## src/rtl/aurora_hls_nfc_controller.sv

```systemverilog
// aurora_hls_nfc_controller
// Native-flow-control sequencer: watches the RX FIFO fill level against the
// stop/start thresholds and sends XOFF/XON messages to the Aurora core's NFC
// AXI-Stream input over a valid/ready handshake. It also exports the pause
// state and accepted-message counters.
// Optional feature macro: NFC_REFRESH_EN re-issues XOFF every REFRESH_INTERVAL
// cycles while paused, so the core's pause count never expires.
module aurora_hls_nfc_controller #(
    parameter int          FILL_WIDTH       = 16,
    parameter logic [15:0] XOFF_DATA        = 16'hFF00,
    parameter logic [15:0] XON_DATA         = 16'h0000,
    parameter int          REFRESH_INTERVAL = 1024
) (
    input  logic                  ap_clk,
    input  logic                  ap_rst_n,
    input  logic                  channel_up,
    input  logic [31:0]           fifo_thresholds,
    input  logic [FILL_WIDTH-1:0] rx_fifo_fill,
    output logic                  nfc_tvalid,
    input  logic                  nfc_tready,
    output logic [15:0]           nfc_tdata,
    output logic                  paused,
    output logic [31:0]           xoff_count,
    output logic [31:0]           xon_count
);

    typedef enum logic [1:0] {
        RUN       = 2'd0,
        SEND_XOFF = 2'd1,
        PAUSED    = 2'd2,
        SEND_XON  = 2'd3
    } nfc_state_t;

    nfc_state_t state;

    logic [FILL_WIDTH-1:0] stop_level;
    logic [FILL_WIDTH-1:0] start_level;
    logic                  xoff_needed;
    logic                  xon_needed;

    // Threshold fields are compared against the fill level as unsigned values;
    // a zero stop threshold disables flow control entirely.
    assign stop_level  = FILL_WIDTH'(fifo_thresholds[15:0]);
    assign start_level = FILL_WIDTH'(fifo_thresholds[31:16]);
    assign xoff_needed = (stop_level != '0) && (rx_fifo_fill >= stop_level);
    assign xon_needed  = (rx_fifo_fill <= start_level);

`ifdef NFC_REFRESH_EN
    localparam int TIMER_WIDTH = (REFRESH_INTERVAL > 2) ? $clog2(REFRESH_INTERVAL) : 1;
    localparam logic [TIMER_WIDTH-1:0] TIMER_LAST = TIMER_WIDTH'(REFRESH_INTERVAL - 1);
    logic [TIMER_WIDTH-1:0] refresh_timer;
`endif

    // Sequencer with registered handshake, pause flag and counters.
    always_ff @(posedge ap_clk or negedge ap_rst_n) begin
        if (!ap_rst_n) begin
            state      <= RUN;
            nfc_tvalid <= 1'b0;
            nfc_tdata  <= 16'h0000;
            paused     <= 1'b0;
            xoff_count <= 32'd0;
            xon_count  <= 32'd0;
`ifdef NFC_REFRESH_EN
            refresh_timer <= '0;
`endif
        end else if (!channel_up) begin
            // Link down: the core ignores NFC, so drop everything but the counters.
            state      <= RUN;
            nfc_tvalid <= 1'b0;
            paused     <= 1'b0;
`ifdef NFC_REFRESH_EN
            refresh_timer <= '0;
`endif
        end else begin
            case (state)
                RUN: begin
                    if (xoff_needed) begin
                        state      <= SEND_XOFF;
                        nfc_tvalid <= 1'b1;
                        nfc_tdata  <= XOFF_DATA;
                    end
                end
                SEND_XOFF: begin
                    if (nfc_tready) begin
                        state      <= PAUSED;
                        nfc_tvalid <= 1'b0;
                        paused     <= 1'b1;
                        xoff_count <= xoff_count + 32'd1;
`ifdef NFC_REFRESH_EN
                        refresh_timer <= '0;
`endif
                    end
                end
                PAUSED: begin
                    if (xon_needed) begin
                        state      <= SEND_XON;
                        nfc_tvalid <= 1'b1;
                        nfc_tdata  <= XON_DATA;
                    end
`ifdef NFC_REFRESH_EN
                    else if (refresh_timer == TIMER_LAST) begin
                        state      <= SEND_XOFF;
                        nfc_tvalid <= 1'b1;
                        nfc_tdata  <= XOFF_DATA;
                    end else begin
                        refresh_timer <= refresh_timer + 1'b1;
                    end
`endif
                end
                SEND_XON: begin
                    if (nfc_tready) begin
                        state      <= RUN;
                        nfc_tvalid <= 1'b0;
                        paused     <= 1'b0;
                        xon_count  <= xon_count + 32'd1;
                    end
                end
                default: begin
                    state      <= RUN;
                    nfc_tvalid <= 1'b0;
                end
            endcase
        end
    end

endmodule

```

## config.mk

```make
export PLATFORM = asap7
export DESIGN_NAME = aurora_hls_nfc_controller
export DESIGN_NICKNAME = d
export VERILOG_FILES = /design/src/rtl/aurora_hls_nfc_controller.sv
export SDC_FILE = /design/constraint.sdc
export NUM_CORES = 1
export LEC_CHECK = 0
export BUFFER_PORTS_ARGS = -buffer_cell BUFx2_ASAP7_75t_R
export CAP_MARGIN = 20
export CORE_ASPECT_RATIO = 1.75
export CORE_MARGIN = 1
export CORE_UTILIZATION = 55
export CORNER = TC
export DETAILED_ROUTE_END_ITERATION = 8
export GPL_TIMING_DRIVEN = 0
export PLACE_DENSITY_LB_ADDON = 0.05
export SYNTH_ARGS = -nofsm -noshare
export SYNTH_HDL_FRONTEND = slang
export SYNTH_SLANG_ARGS = --single-unit
```

## constraint.sdc

```tcl
# times in ps, capacitances in fF
create_clock -name ap_clk -period 630 [get_ports ap_clk]
set_input_delay 31.5 -clock ap_clk [delete_from_list [all_inputs] [get_ports ap_clk]]
set_output_delay 31.5 -clock ap_clk [all_outputs]
set_load 0.5 [all_outputs]
```

# Word-level counts from Yosys, hierarchy flattened
# Cells that the tools add are included.
# W data, S select, Z words.
# word_totals
register_bits	84
input_bits	52
output_inout_bits	82
wordCells	49
# op_classes
n_addsub	2
magnitude_cmp	2
eq_ne	11
n_mux	17
n_reduce_logical	11
# ops
operator	n
$add A32 B1 Y32 const B	2
$mux W16	2
$pmux W16 S2	1
$ge A16 B16 Y1	1
$le A16 B16 Y1	1
$reduce_bool A16 Y1	1
$ne A3 B3 Y1 const B	4
$reduce_and A3 Y1	4
$mux W2	5
$pmux W2 S4	1
$reduce_and A4 Y1	2
$mux W1	6
$eq A2 B2 Y1 const B	2
$ne A2 B2 Y1 const B	2
$ne A3 B1 Y1 const B	1
$ne A3 B2 Y1 const B	1
$pmux W1 S3	1
$eq A2 B1 Y1 const B	1
$logic_not A2 Y1	1
$pmux W1 S2	1
$reduce_bool A2 Y1	1
$reduce_or A2 Y1	1
$logic_and A1 B1 Y1	1

# Depth between registers and ports, before layout
# Gate-level depths: netlist of run 1.
# logic_depth
word_depth	5
depth_mapped	9
mapped_depth_nobuf	7

# Least setup slack after synthesis of run 1
# No wires, ideal clock.
# synth_timing
path_type	flip-flop to flip-flop
start	reg xoff_count[0]
end	reg xoff_count[31]
setup_time_ps	24.1
arrival_ps	399.5
required_ps	605.9
slack_ps	206.4
stages_incl_launch_ff	9
path_buffers	1
period_less_slack_ps	423.6
path_cell_list	DFFASRHQNx1 OR2x2 OR5x1 OR4x1 OR5x1 OR5x1 BUFx3 OR5x1 XNOR2x1
# synth_between
elab_chain_len	1
# synth_lines
item	line	source
from (decl)	23	output logic [31:0] xoff_count,
from (signal assigned)	88	xoff_count <= xoff_count + 32'd1;
$add A32 B1 Y32	88	
# No other way between the ends.
# A chain may end at the register's enable or synchronous reset.

# Worst setup path in the final report of run 1
# layout_timing
start	reg state[1]
end	reg xoff_count[31]
# layout_between
elab_chain_len	2
# layout_lines
item	line	source
from (decl)	34	nfc_state_t state;
from (signal assigned)	57	state <= RUN;
from (signal assigned)	68	state <= RUN;
from (signal assigned)	78	state <= SEND_XOFF;
$eq A2 B1 Y1	75	case (state)
$reduce_and A3 Y1 (no line)	--	
# No other way between the ends.

==> results of run 1 <==
## path summary, 6_finish.rpt
| check | from | to | slack (ps) |
|---|---|---|---|
| worst max-delay path | state[1]$_DFFE_PN0P_ | xoff_count[31]$_DFFE_PN0P_ | 180 |
| worst min-delay path | nfc_tready | state[0]$_DFFE_PN0P_ | 9 |
| worst min register to register | nfc_tdata[14]$_DFFE_PN0P_ | nfc_tdata[14]$_DFFE_PN0P_ | 61 |
| max in group asynchronous | ap_rst_n | xon_count[14]$_DFFE_PN0P_ | 560 |
| worst max register to register | state[1]$_DFFE_PN0P_ | xoff_count[31]$_DFFE_PN0P_ | 180 |
| min in group asynchronous | ap_rst_n | xoff_count[30]$_DFFE_PN0P_ | 13 |
## critical path, stage by stage (launching register included)
cell and delay, ps:
DFFASRHQNx1 75, INVx1 28, OR5x1 62, OR4x1 58, OR5x1 60, OR5x1 50
BUFx3 29, OR5x1 54, XNOR2x1 15
## placed cells by master, fill, tap and decap left out, drive strengths merged, types with 15 or more instances in the layout
cell	n
TIEHI	68
OR3	29
AO21	17
OR4	18
OAI21	15
INV	99
BUF	164
XNOR2	75
OR2	16
DFFASRHQN	68
## layer usage
metal | vias up | GRT usage [%]
M1 | 1796 | -
M2 | 2464 | 15.6
M3 | 252 | 22.5
M4 | 70 | 4.43
M5 | 0 | 3.44
M6 | 0 | 0
M7 | - | 0
## timing repair
action                                 CTS  global route
setup buffers                            0             0
hold buffers                             1             3
endpoints found under the hold margin    3            15
## cells by family after synthesis
group	count (synthesis)
simple gates	119
fa+ha+maj	4
buf+inv	118
compound gates	58
xor+xnor	79
flops	68
other cells	2
## through the flow
step	instances	worst slack, ps	hold WS [ps]	cell area, um2	power (W)
2_1_floorplan	522	206	10.3	66.6	0.000186
3_3_place_gp	750	183	60.3	78.6	0.000223
3_5_place_dp	750	179	60.8	78.6	0.000225
4_1_cts	766	180	7.17	80.3	0.000306
5_1_grt	771	168	5.78	81.2	0.000317
6_report	771	180	8.71	81.2	0.000306
## flip-flops by register name, summed over array words and instances (netlist names)
name / count
nfc_tdata: 1
paused: 1
state: 2
xoff_count: 32
xon_count: 32
## area by class of cell
class	count	share of cell area, %
tie	76	4.10
clock inverter	1	0.108
multi-input combinational	260	39.1
inverter	98	5.28
clock buffer	14	1.83
buffer	20	1.83
timing repair buffer	130	12.3
sequential	68	31.8
tap	104	3.74
## power groups by stage
stage	clock network [W]	registers, W	logic [W]
6_report	0.0000832	0.000126	0.0000970
5_1_grt	0.0000875	0.000127	0.000102
4_1_cts	0.0000839	0.000126	0.0000959
3_5_place_dp	0	0.000129	0.0000955
3_3_place_gp	0	0.000129	0.0000940
2_1_floorplan	0	0.000127	0.0000592
==> results by group, run 1 <==
Power and ir drop
  • Sequential share of power: approximately 41%
  • Leakage dissipation: about 55 nW
  • Switching Power: about 0.000096 W
  • Power density cells: ~3800 nW/um2
  • Maximum VDD drop: ~1.4 mV
  • Clock power share: ~27%
  • Comb pwr share: 31.7%
  • P_int: between 0.0002 and 0.00025 W
  • Switch share: between 30% and 40%

Finish
  • Multi-input logic area: 31.7 um2
  • Area grow syn2layout: 28.1%
  • Post-layout util: 71.8%
  • Filler cell count: around 640
  • FF/Latch Area: ~26 um2
  • Diodes inserted: 0
  • # nets final: 715
  • Fraction of layout cells with a size suffix above 1: between 40% and 50%

Die
  • Die ar.: between 150 and 200 um2
  • Core Box Area: 113 um2
  • IO Pins: approximately 130
  • Die X: approximately 10 um
  • Initial Util: between 50 and 60%
  • Die extent in y: between 15 and 20 um
  • Cell row count: between 50 and 60

Timing
  • Period utilization: about 71%
  • Final setup skew: between 3 and 4 ps
  • Final setup violation count: 0
  • Min cycle time layout: 450 ps
  • RSZ-0062 raised after global routing: false
  • Highest clock rate: roughly 2200 MHz
  • Slew @ Worst Pin: 66.6 ps
  • Setup total negative slack: 0 ps
  • Relative slew slack: approximately 79%
  • Final hold violations: 0
  • Max-slew violation count: 0

Min path
  • Worst hold stages: 4
  • Hold Crit Class: input port to flip-flop

Worst setup path
  • WP data required: 673 ps
  • Crit-path max FO: 8
  • Nature of the critical path startpoint: flip-flop
  • Worst EP arrival: 493 ps
  • R2R depth: 8
  • Worst Setup End Kind: flip-flop
  • WS Path Type: flip-flop to flip-flop

Drt
  • Number of remaining DRC errors: 0
  • DR iter-0 viols: 75
  • Vias: around 4600
  • TritonRoute pass-1 iters: 4
  • Routed wl M3: 730 um
  • M2 Wirelength: about 350 um
  • Highest routed layer: M5
  • M4 WL: about 120 um
  • Vias per inst: 5.94
  • DR WL/cell: about 1.6 um
  • Detail Route Antenna Nets: 0
  • WL final: 1260 um

Clocking
  • H-tree levels: 3
  • Num CTS Buffers: 9
  • Clock Latency Late Sink: between 60 and 70 ps
  • CTS Root Cell: BUFx4
  • TritonCTS clock tree: done
  • Post-cts sizing count: 0
  • Clock transition at path regs: between 20 and 25 ps
  • TritonCTS sink count: 68
  • Clock buffer depth: 2

Logic synthesis
  • Post-synthesis xor/xnor area fraction: between 20% and 30%
  • Compound-Gate Fraction of Synth Area: 11.1%
  • Ys async rst share: between 90% and 100%
  • Synthesized-area fraction occupied by adder cells: less than 1%
  • Post-synthesis sequential area ratio: 40.7%
  • Largest family of logic cells by synthesized area: XOR/XNOR gates
  • Ys Warns: 1
  • FF+latch count, synth: 68
  • Synthesized area: 63.3 um2
  • Synth top area share: ~40%
  • Most frequent cell after synthesis: INVx1
  • Syn Inst Count: ~450
  • Synth Area per Inst: 0.141 um2
  • Synth cell count leaders: INVx1 (98), XNOR2x2 (71), DFFASRHQNx1 (68), OR3x1 (29)
  • Simple-gate share of the synthesized area: 18.0%
  • Yosys top cell by area: DFFASRHQNx1
  • Library cells used by synthesis: 34
  • Top post-synthesis cells by area: DFFASRHQNx1 (41%), XNOR2x2 (18%), INVx1 (6.8%)
  • Most used DFF post-synth: DFFASRHQNx1

Global route
  • Largest net degree at the start of global routing: between 60 and 70
  • Total gr overflow: 0
  • Vias in the first global route: 4649
  • First-pass GRT wire length: just over 2000 um
  • Overall routing resource usage: 9.55%

Job
  • Maxcap violations: 0

Place
  • PortBufs: between 100 and 150
  • GP Congestion: around 0.57
  • Hpwl dp: between 1000 and 1500 um

Status
  • Status: finished, final reports clean
Power figures use the tool's default switching activity.
==> run 2, diff against run 1 <==
Settings changed: CORE_UTILIZATION 55 to 54.
Clock period 630 ps to 470 ps, I/O delays scaled along.
==> run 2 against run 1 <==
Net effect:
- clock power up 35%
- worst hold slack worse by 4.3 ps
- final cell count up 0.39%
- die area up 1.6%
- power up 34%
- routed wire length down 1.5%
- register-to-register slack worse by 160 ps
- cell area up 0.45%
- critical endpoint unchanged
- largest power group unchanged
==> results by group, run 2 (synthesis gave the netlist of run 1 again) <==
Status
  • Status: finished, final reports clean

Global route
  • GR Util M3: 22.1%
  • Overall routing resource usage: 9.40%
  • Vias in the first global route: roughly 4700
  • GR Layer Usage M2: 15.5%
  • Grt M4 use: 4.02%
  • GRT busiest layer: M3
  • Largest net degree at the start of global routing: 69
  • Total gr overflow: 0
  • First-pass GRT wire length: between 2000 and 2500 um

Worst setup path
  • Worst EP arrival: a little under 500 ps
  • Slowest cell delay on critical path: 75 ps
  • WS Path Type: flip-flop to flip-flop
  • CP Cell Sequence: INVx1 -> OR5x1 -> OR4x1 -> OR5x1 -> OR5x1 -> BUFx3 -> OR5x1 -> XNOR2x1
  • WP data required: around 510 ps
  • Worst Setup End Kind: flip-flop
  • Critical-path top delay cell: DFFASRHQNx1
  • CP most frequent cell: OR5x1
  • CP bufs+invs: 2
  • Reg-to-reg critical path startpoint: state[1]$_DFFE_PN0P_
  • Crit-path max FO: 8
  • R2R Path End: xoff_count[31]$_DFFE_PN0P_
  • Nature of the critical path startpoint: flip-flop
  • R2R depth: 8
  • Top delay family on crit path: simple AND/OR/NAND/NOR gates
  • Worst R2R Setup Slack: 19 ps

Timing
  • Highest clock rate: ~2200 MHz
  • Worst hold margin: around 4.5 ps
  • Period utilization: between 90% and 100%
  • Min cycle time layout: 451 ps
  • Final setup violation count: 0
  • Final hold violations: 0
  • RSZ-0062 raised after global routing: false
  • Setup total negative slack: 0 ps
  • Relative slew slack: 80.5%
  • Slew @ Worst Pin: roughly 63 ps
  • Max-slew violation count: 0
  • Final setup skew: between 4 and 5 ps

Clocking
  • H-tree levels: 3
  • TritonCTS sink count: between 60 and 70
  • Post-cts sizing count: 0
  • Clock buffer depth: 2
  • Clock Latency Late Sink: 62 ps
  • Clock transition at path regs: a little under 20 ps
  • TritonCTS clock tree: done
  • CTS Root Cell: BUFx4
  • Num CTS Buffers: 9

Die
  • Core Box Area: 114 um2
  • Cell row count: 52
  • Die extent in y: around 16 um
  • Die X: 10.2 um
  • Initial Util: a little under three fifths
  • IO Pins: about 130
  • Die ar.: 166 um2

Finish
  • # nets final: roughly 700
  • Top Registers: xoff_count x32, xon_count x32, state x2
  • Area grow syn2layout: 28.7%
  • Final std cell area, no fill: around 80 um2
  • Most common cell after layout, fill and taps aside: BUFx2
  • Diodes inserted: 0
  • Fraction of layout cells with a size suffix above 1: between 40% and 50%
  • Post-layout util: a little under three quarters
  • Most frequent cells in the layout: BUFx2 (151), INVx1 (98), XNOR2x2 (71)
  • Filler cell count: about 660

Place
  • Hpwl dp: between 1000 and 1500 um
  • DP Area: approximately 79 um2
  • PortBufs: between 100 and 150
  • GP Congestion: ~0.55

Job
  • Maxcap violations: 0

Min path
  • Hold Crit Class: input port to flip-flop
  • Worst hold start: channel_up
  • Worst hold stages: 3
  • Worst hold path endpoint: paused$_DFFE_PN0P_

Drt
  • Vias: 4503
  • DR WL/cell: 1.60 um
  • Vias per inst: between 5 and 6
  • Detail Route Antenna Nets: 0
  • Number of remaining DRC errors: 0
  • WL final: roughly 1200 um
  • TritonRoute pass-1 iters: 4
  • DR iter-0 viols: approximately 130

Power and ir drop
  • Design Power: slightly above 0.0004 W
  • Leakage dissipation: 55.6 nW
  • Maximum VDD drop: ~1.6 mV
  • Power density cells: 5050 nW/um2
==> run 2: cell type report <==
class / instances / area [um2] / share of cell area [%]
buffer: 20 / 1.49 / 1.82
clock buffer: 14 / 1.52 / 1.86
clock inverter: 1 / 0.0729 / 0.0894
inverter: 98 / 4.29 / 5.26
multi-input combinational: 260 / 31.7 / 38.9
sequential: 68 / 25.8 / 31.6
tap: 104 / 3.03 / 3.72
tie: 76 / 3.32 / 4.08
timing repair buffer: 133 / 10.3 / 12.7
==> run 2: worst max path at each step <==
stage	start	end	cells past startpoint
detailed placement	state[1]$_DFFE_PN0P_	xoff_count[31]$_DFFE_PN0P_	8
CTS	state[1]$_DFFE_PN0P_	xoff_count[31]$_DFFE_PN0P_	8
global placement	state[1]$_DFFE_PN0P_	xoff_count[31]$_DFFE_PN0P_	8
global route	state[1]$_DFFE_PN0P_	xoff_count[31]$_DFFE_PN0P_	8
finish	state[1]$_DFFE_PN0P_	xoff_count[31]$_DFFE_PN0P_	8
floorplan	xoff_count[0]$_DFFE_PN0P_	xoff_count[31]$_DFFE_PN0P_	8
==> run 2: worst register-to-register path: cells and delay by family (launching register included) <==
kind	cells	stage delay [ps]
XOR/XNOR	1	16
buffers and inverters	2	57
flip-flops	1	75
AND/OR/NAND/NOR	5	287
==> run 2: what timing repair did <==
| item | CTS | global route |
|---|---|---|
| endpoints found under the hold margin | 4 | 27 |
| setup buffers | 0 | 0 |
| hold buffers | 2 | 4 |
==> run 2: power by group <==
part	switching (W)	internal (W)
combinational	0.0000561	0.0000740
clock	0.0000552	0.0000573
sequential	0.0000162	0.000153
total	0.000127	0.000284
==> run 2: per-stage QoR <==
step	cells	setup slack, ps
floorplan	522	46.4
finish	774	19.0
CTS	767	20.0
detailed placement	750	17.5
global placement	750	21.0
global route	774	5.98
==> run 2: metal layers <==
metal  part of all wire, %  wire length (um)
M2                      28               350
M3                      57               711
M4                     9.3               115
M5                     5.0                62
M6                       0                 0
M7                       0                 0
==> run 3, diff against run 2 <==
Settings changed: CORE_UTILIZATION 54 to 49.
Clock period 470 ps to 390 ps, I/O delays scaled along.
==> run 3 against run 2 <==
Net effect:
- the flow now finishes with violations (negative setup slack)
- cell area increased by 2.0%
- routed wire length increased by 1.8%
- power increased by 22%
- highest routed layer unchanged
==> results by group, run 3 (synthesis gave the netlist of run 1 again) <==
Clocking
  • TritonCTS clock tree: done
  • TritonCTS sink count: just under 70
  • Clock Latency Late Sink: about 63 ps
  • CTS Root Cell: BUFx4
  • Clock buffer depth: 2
  • H-tree levels: 3
  • Clock transition at path regs: 22 ps
  • Num CTS Buffers: 9

Finish
  • Final std cell area, no fill: between 80 and 90 um2
  • Top Registers: xoff_count x32, xon_count x32, state x2
  • Diodes inserted: 0
  • Area grow syn2layout: 31.3%
  • Most frequent cells in the layout: BUFx2 (149), INVx1 (98), XNOR2x2 (71)
  • Post-layout util: between 60% and 70%
  • # nets final: about 730
  • Most common cell after layout, fill and taps aside: BUFx2
  • Fraction of layout cells with a size suffix above 1: ~44%

Timing
  • Min cycle time layout: about 400 ps
  • Period utilization: 103%
  • Setup total negative slack: -101 ps
  • Worst hold margin: 2.13 ps
  • Highest clock rate: ~2500 MHz
  • Final hold violations: 0
  • Final setup skew: approximately 4.7 ps
  • Final worst slack: -12.9 ps
  • Relative slew slack: 71.6%
  • Max-slew violation count: 0
  • Slew @ Worst Pin: ~91 ps
  • RSZ-0062 raised after global routing: true
  • Final setup violation count: 13

Place
  • Hpwl dp: 1040 um
  • GP Congestion: approximately 0.53
  • DP Area: approximately 79 um2
  • PortBufs: 124

Drt
  • TritonRoute pass-1 iters: 4
  • WL final: 1260 um
  • Vias per inst: about 6
  • Detail Route Antenna Nets: 0
  • Routed wl M3: around 700 um
  • DR iter-0 viols: between 80 and 90
  • M2 Wirelength: 372 um
  • Vias: approximately 4600
  • Number of remaining DRC errors: 0
  • M4 WL: about 110 um
  • DR WL/cell: ~1.6 um

Die
  • Die ar.: 181 um2
  • Die X: around 11 um
  • IO Pins: around 130
  • Die extent in y: 17.0 um
  • Core Box Area: 127 um2
  • Initial Util: 50.0%
  • Cell row count: 55

Status
  • Violated checks: negative setup slack
  • Status: complete, but fails checks

Worst setup path
  • WS Path Type: flip-flop to flip-flop
  • Slowest cell delay on critical path: around 63 ps
  • Worst Setup End Kind: flip-flop
  • Critical-path top delay cell: DFFASRHQNx1
  • Worst EP arrival: 448 ps
  • CP Cell Sequence: OR2x2 -> OR5x1 -> OR4x1 -> OR5x1 -> OR5x1 -> BUFx6f -> OR3x1 -> XNOR2x2
  • Crit-path max FO: 6
  • Top delay family on crit path: simple AND/OR/NAND/NOR gates
  • Nature of the critical path startpoint: flip-flop
  • CP bufs+invs: 1
  • CP most frequent cell: OR5x1
  • WP data required: approximately 440 ps

Min path
  • Hold Crit Class: input port to asynchronous set/reset pin

Power and ir drop
  • Comb pwr share: between 30% and 40%
  • Leakage dissipation: 59.1 nW
  • Sequential share of power: 40.3%
  • P_int: ~0.00034 W
  • Power density cells: approximately 6000 nW/um2
  • Switching Power: between 0.00015 and 0.0002 W
  • Clock power share: 27.3%
  • Maximum VDD drop: around 1.7 mV
  • Switch share: around a third

Global route
  • Vias in the first global route: between 4000 and 5000
  • Total gr overflow: 0
  • Largest net degree at the start of global routing: 69
  • Overall routing resource usage: between 8 and 9%
  • First-pass GRT wire length: between 2000 and 2500 um

Job
  • Maxcap violations: 0
run 3: cell types whose count changed in the layout (fill, tap and decap cells not counted), sizes merged:
| cell | change |
|---|---|
| BUF | +13 |
| INV | +4 |
run 3: timing repair:
action,CTS,global route
gates resized for setup,2,2
endpoints found under the hold margin,4,21
endpoints found under the setup margin,21,18
setup buffers,11,4
pin swaps,10,8
gates cloned,0,0
hold buffers,5,3
run 3: final timing paths:
path | start | end | slack (ps) | cells past startpoint
worst max-delay path | xoff_count[0]$_DFFE_PN0P_ | xoff_count[26]$_DFFE_PN0P_ | -13 | 8
worst min-delay path | ap_rst_n | xoff_count[5]$_DFFE_PN0P_ | 2 | 4
worst max register to register | xoff_count[0]$_DFFE_PN0P_ | xoff_count[26]$_DFFE_PN0P_ | -13 | 8
worst min register to register | nfc_tdata[14]$_DFFE_PN0P_ | nfc_tdata[14]$_DFFE_PN0P_ | 62 | 1
max in group asynchronous | ap_rst_n | xon_count[10]$_DFFE_PN0P_ | 336 | 5
min in group ap_clk | nfc_tready | state[0]$_DFFE_PN0P_ | 13 | 5
run 3: area by class of cell:
class | count | area (um2)
Clock buffer | 11 | 1.20
Fill cell | 724 | 43.5
Multi-Input combinational cell | 260 | 31.7
Clock inverter | 5 | 0.423
Sequential cell | 68 | 25.8
Tap cell | 110 | 3.21
Buffer | 20 | 1.63
Inverter | 98 | 4.29
Timing Repair Buffer | 149 | 11.6
Tie cell | 76 | 3.32
run 3: worst min-delay path, stage by stage:
cell and delay [ps]:
BUFx2 13, BUFx2 16, BUFx2 20, BUFx16f 23
run 3: stage by stage:
stage	total power [W]	setup WS [ps]	std cells
2_1_floorplan	0.000301	-23.3	522
6_report	0.000503	-12.9	797
3_3_place_gp	0.000360	-51.9	756
4_1_cts	0.000503	-13.3	788
5_1_grt	0.000523	-20.1	797
3_5_place_dp	0.000363	-54.7	756
run 3: per-layer routing:
metal | up-vias | GRT usage, % | part of all wire (%)
M1 | 1836 | - | -
M2 | 2498 | 15.2 | 29
M3 | 238 | 20.1 | 56
M4 | 76 | 3.17 | 8.6
M5 | 0 | 4.09 | 6.2
M6 | 0 | 0 | 0
M7 | - | 0 | 0
run 3: power groups by stage:
stage               logic [W]  clock network, W  registers [W]
finish               0.000163          0.000137       0.000203
global route         0.000173          0.000145       0.000205
CTS                  0.000160          0.000139       0.000203
detailed placement   0.000154                 0       0.000209
global placement     0.000152                 0       0.000208
floorplan           0.0000958                 0       0.000205
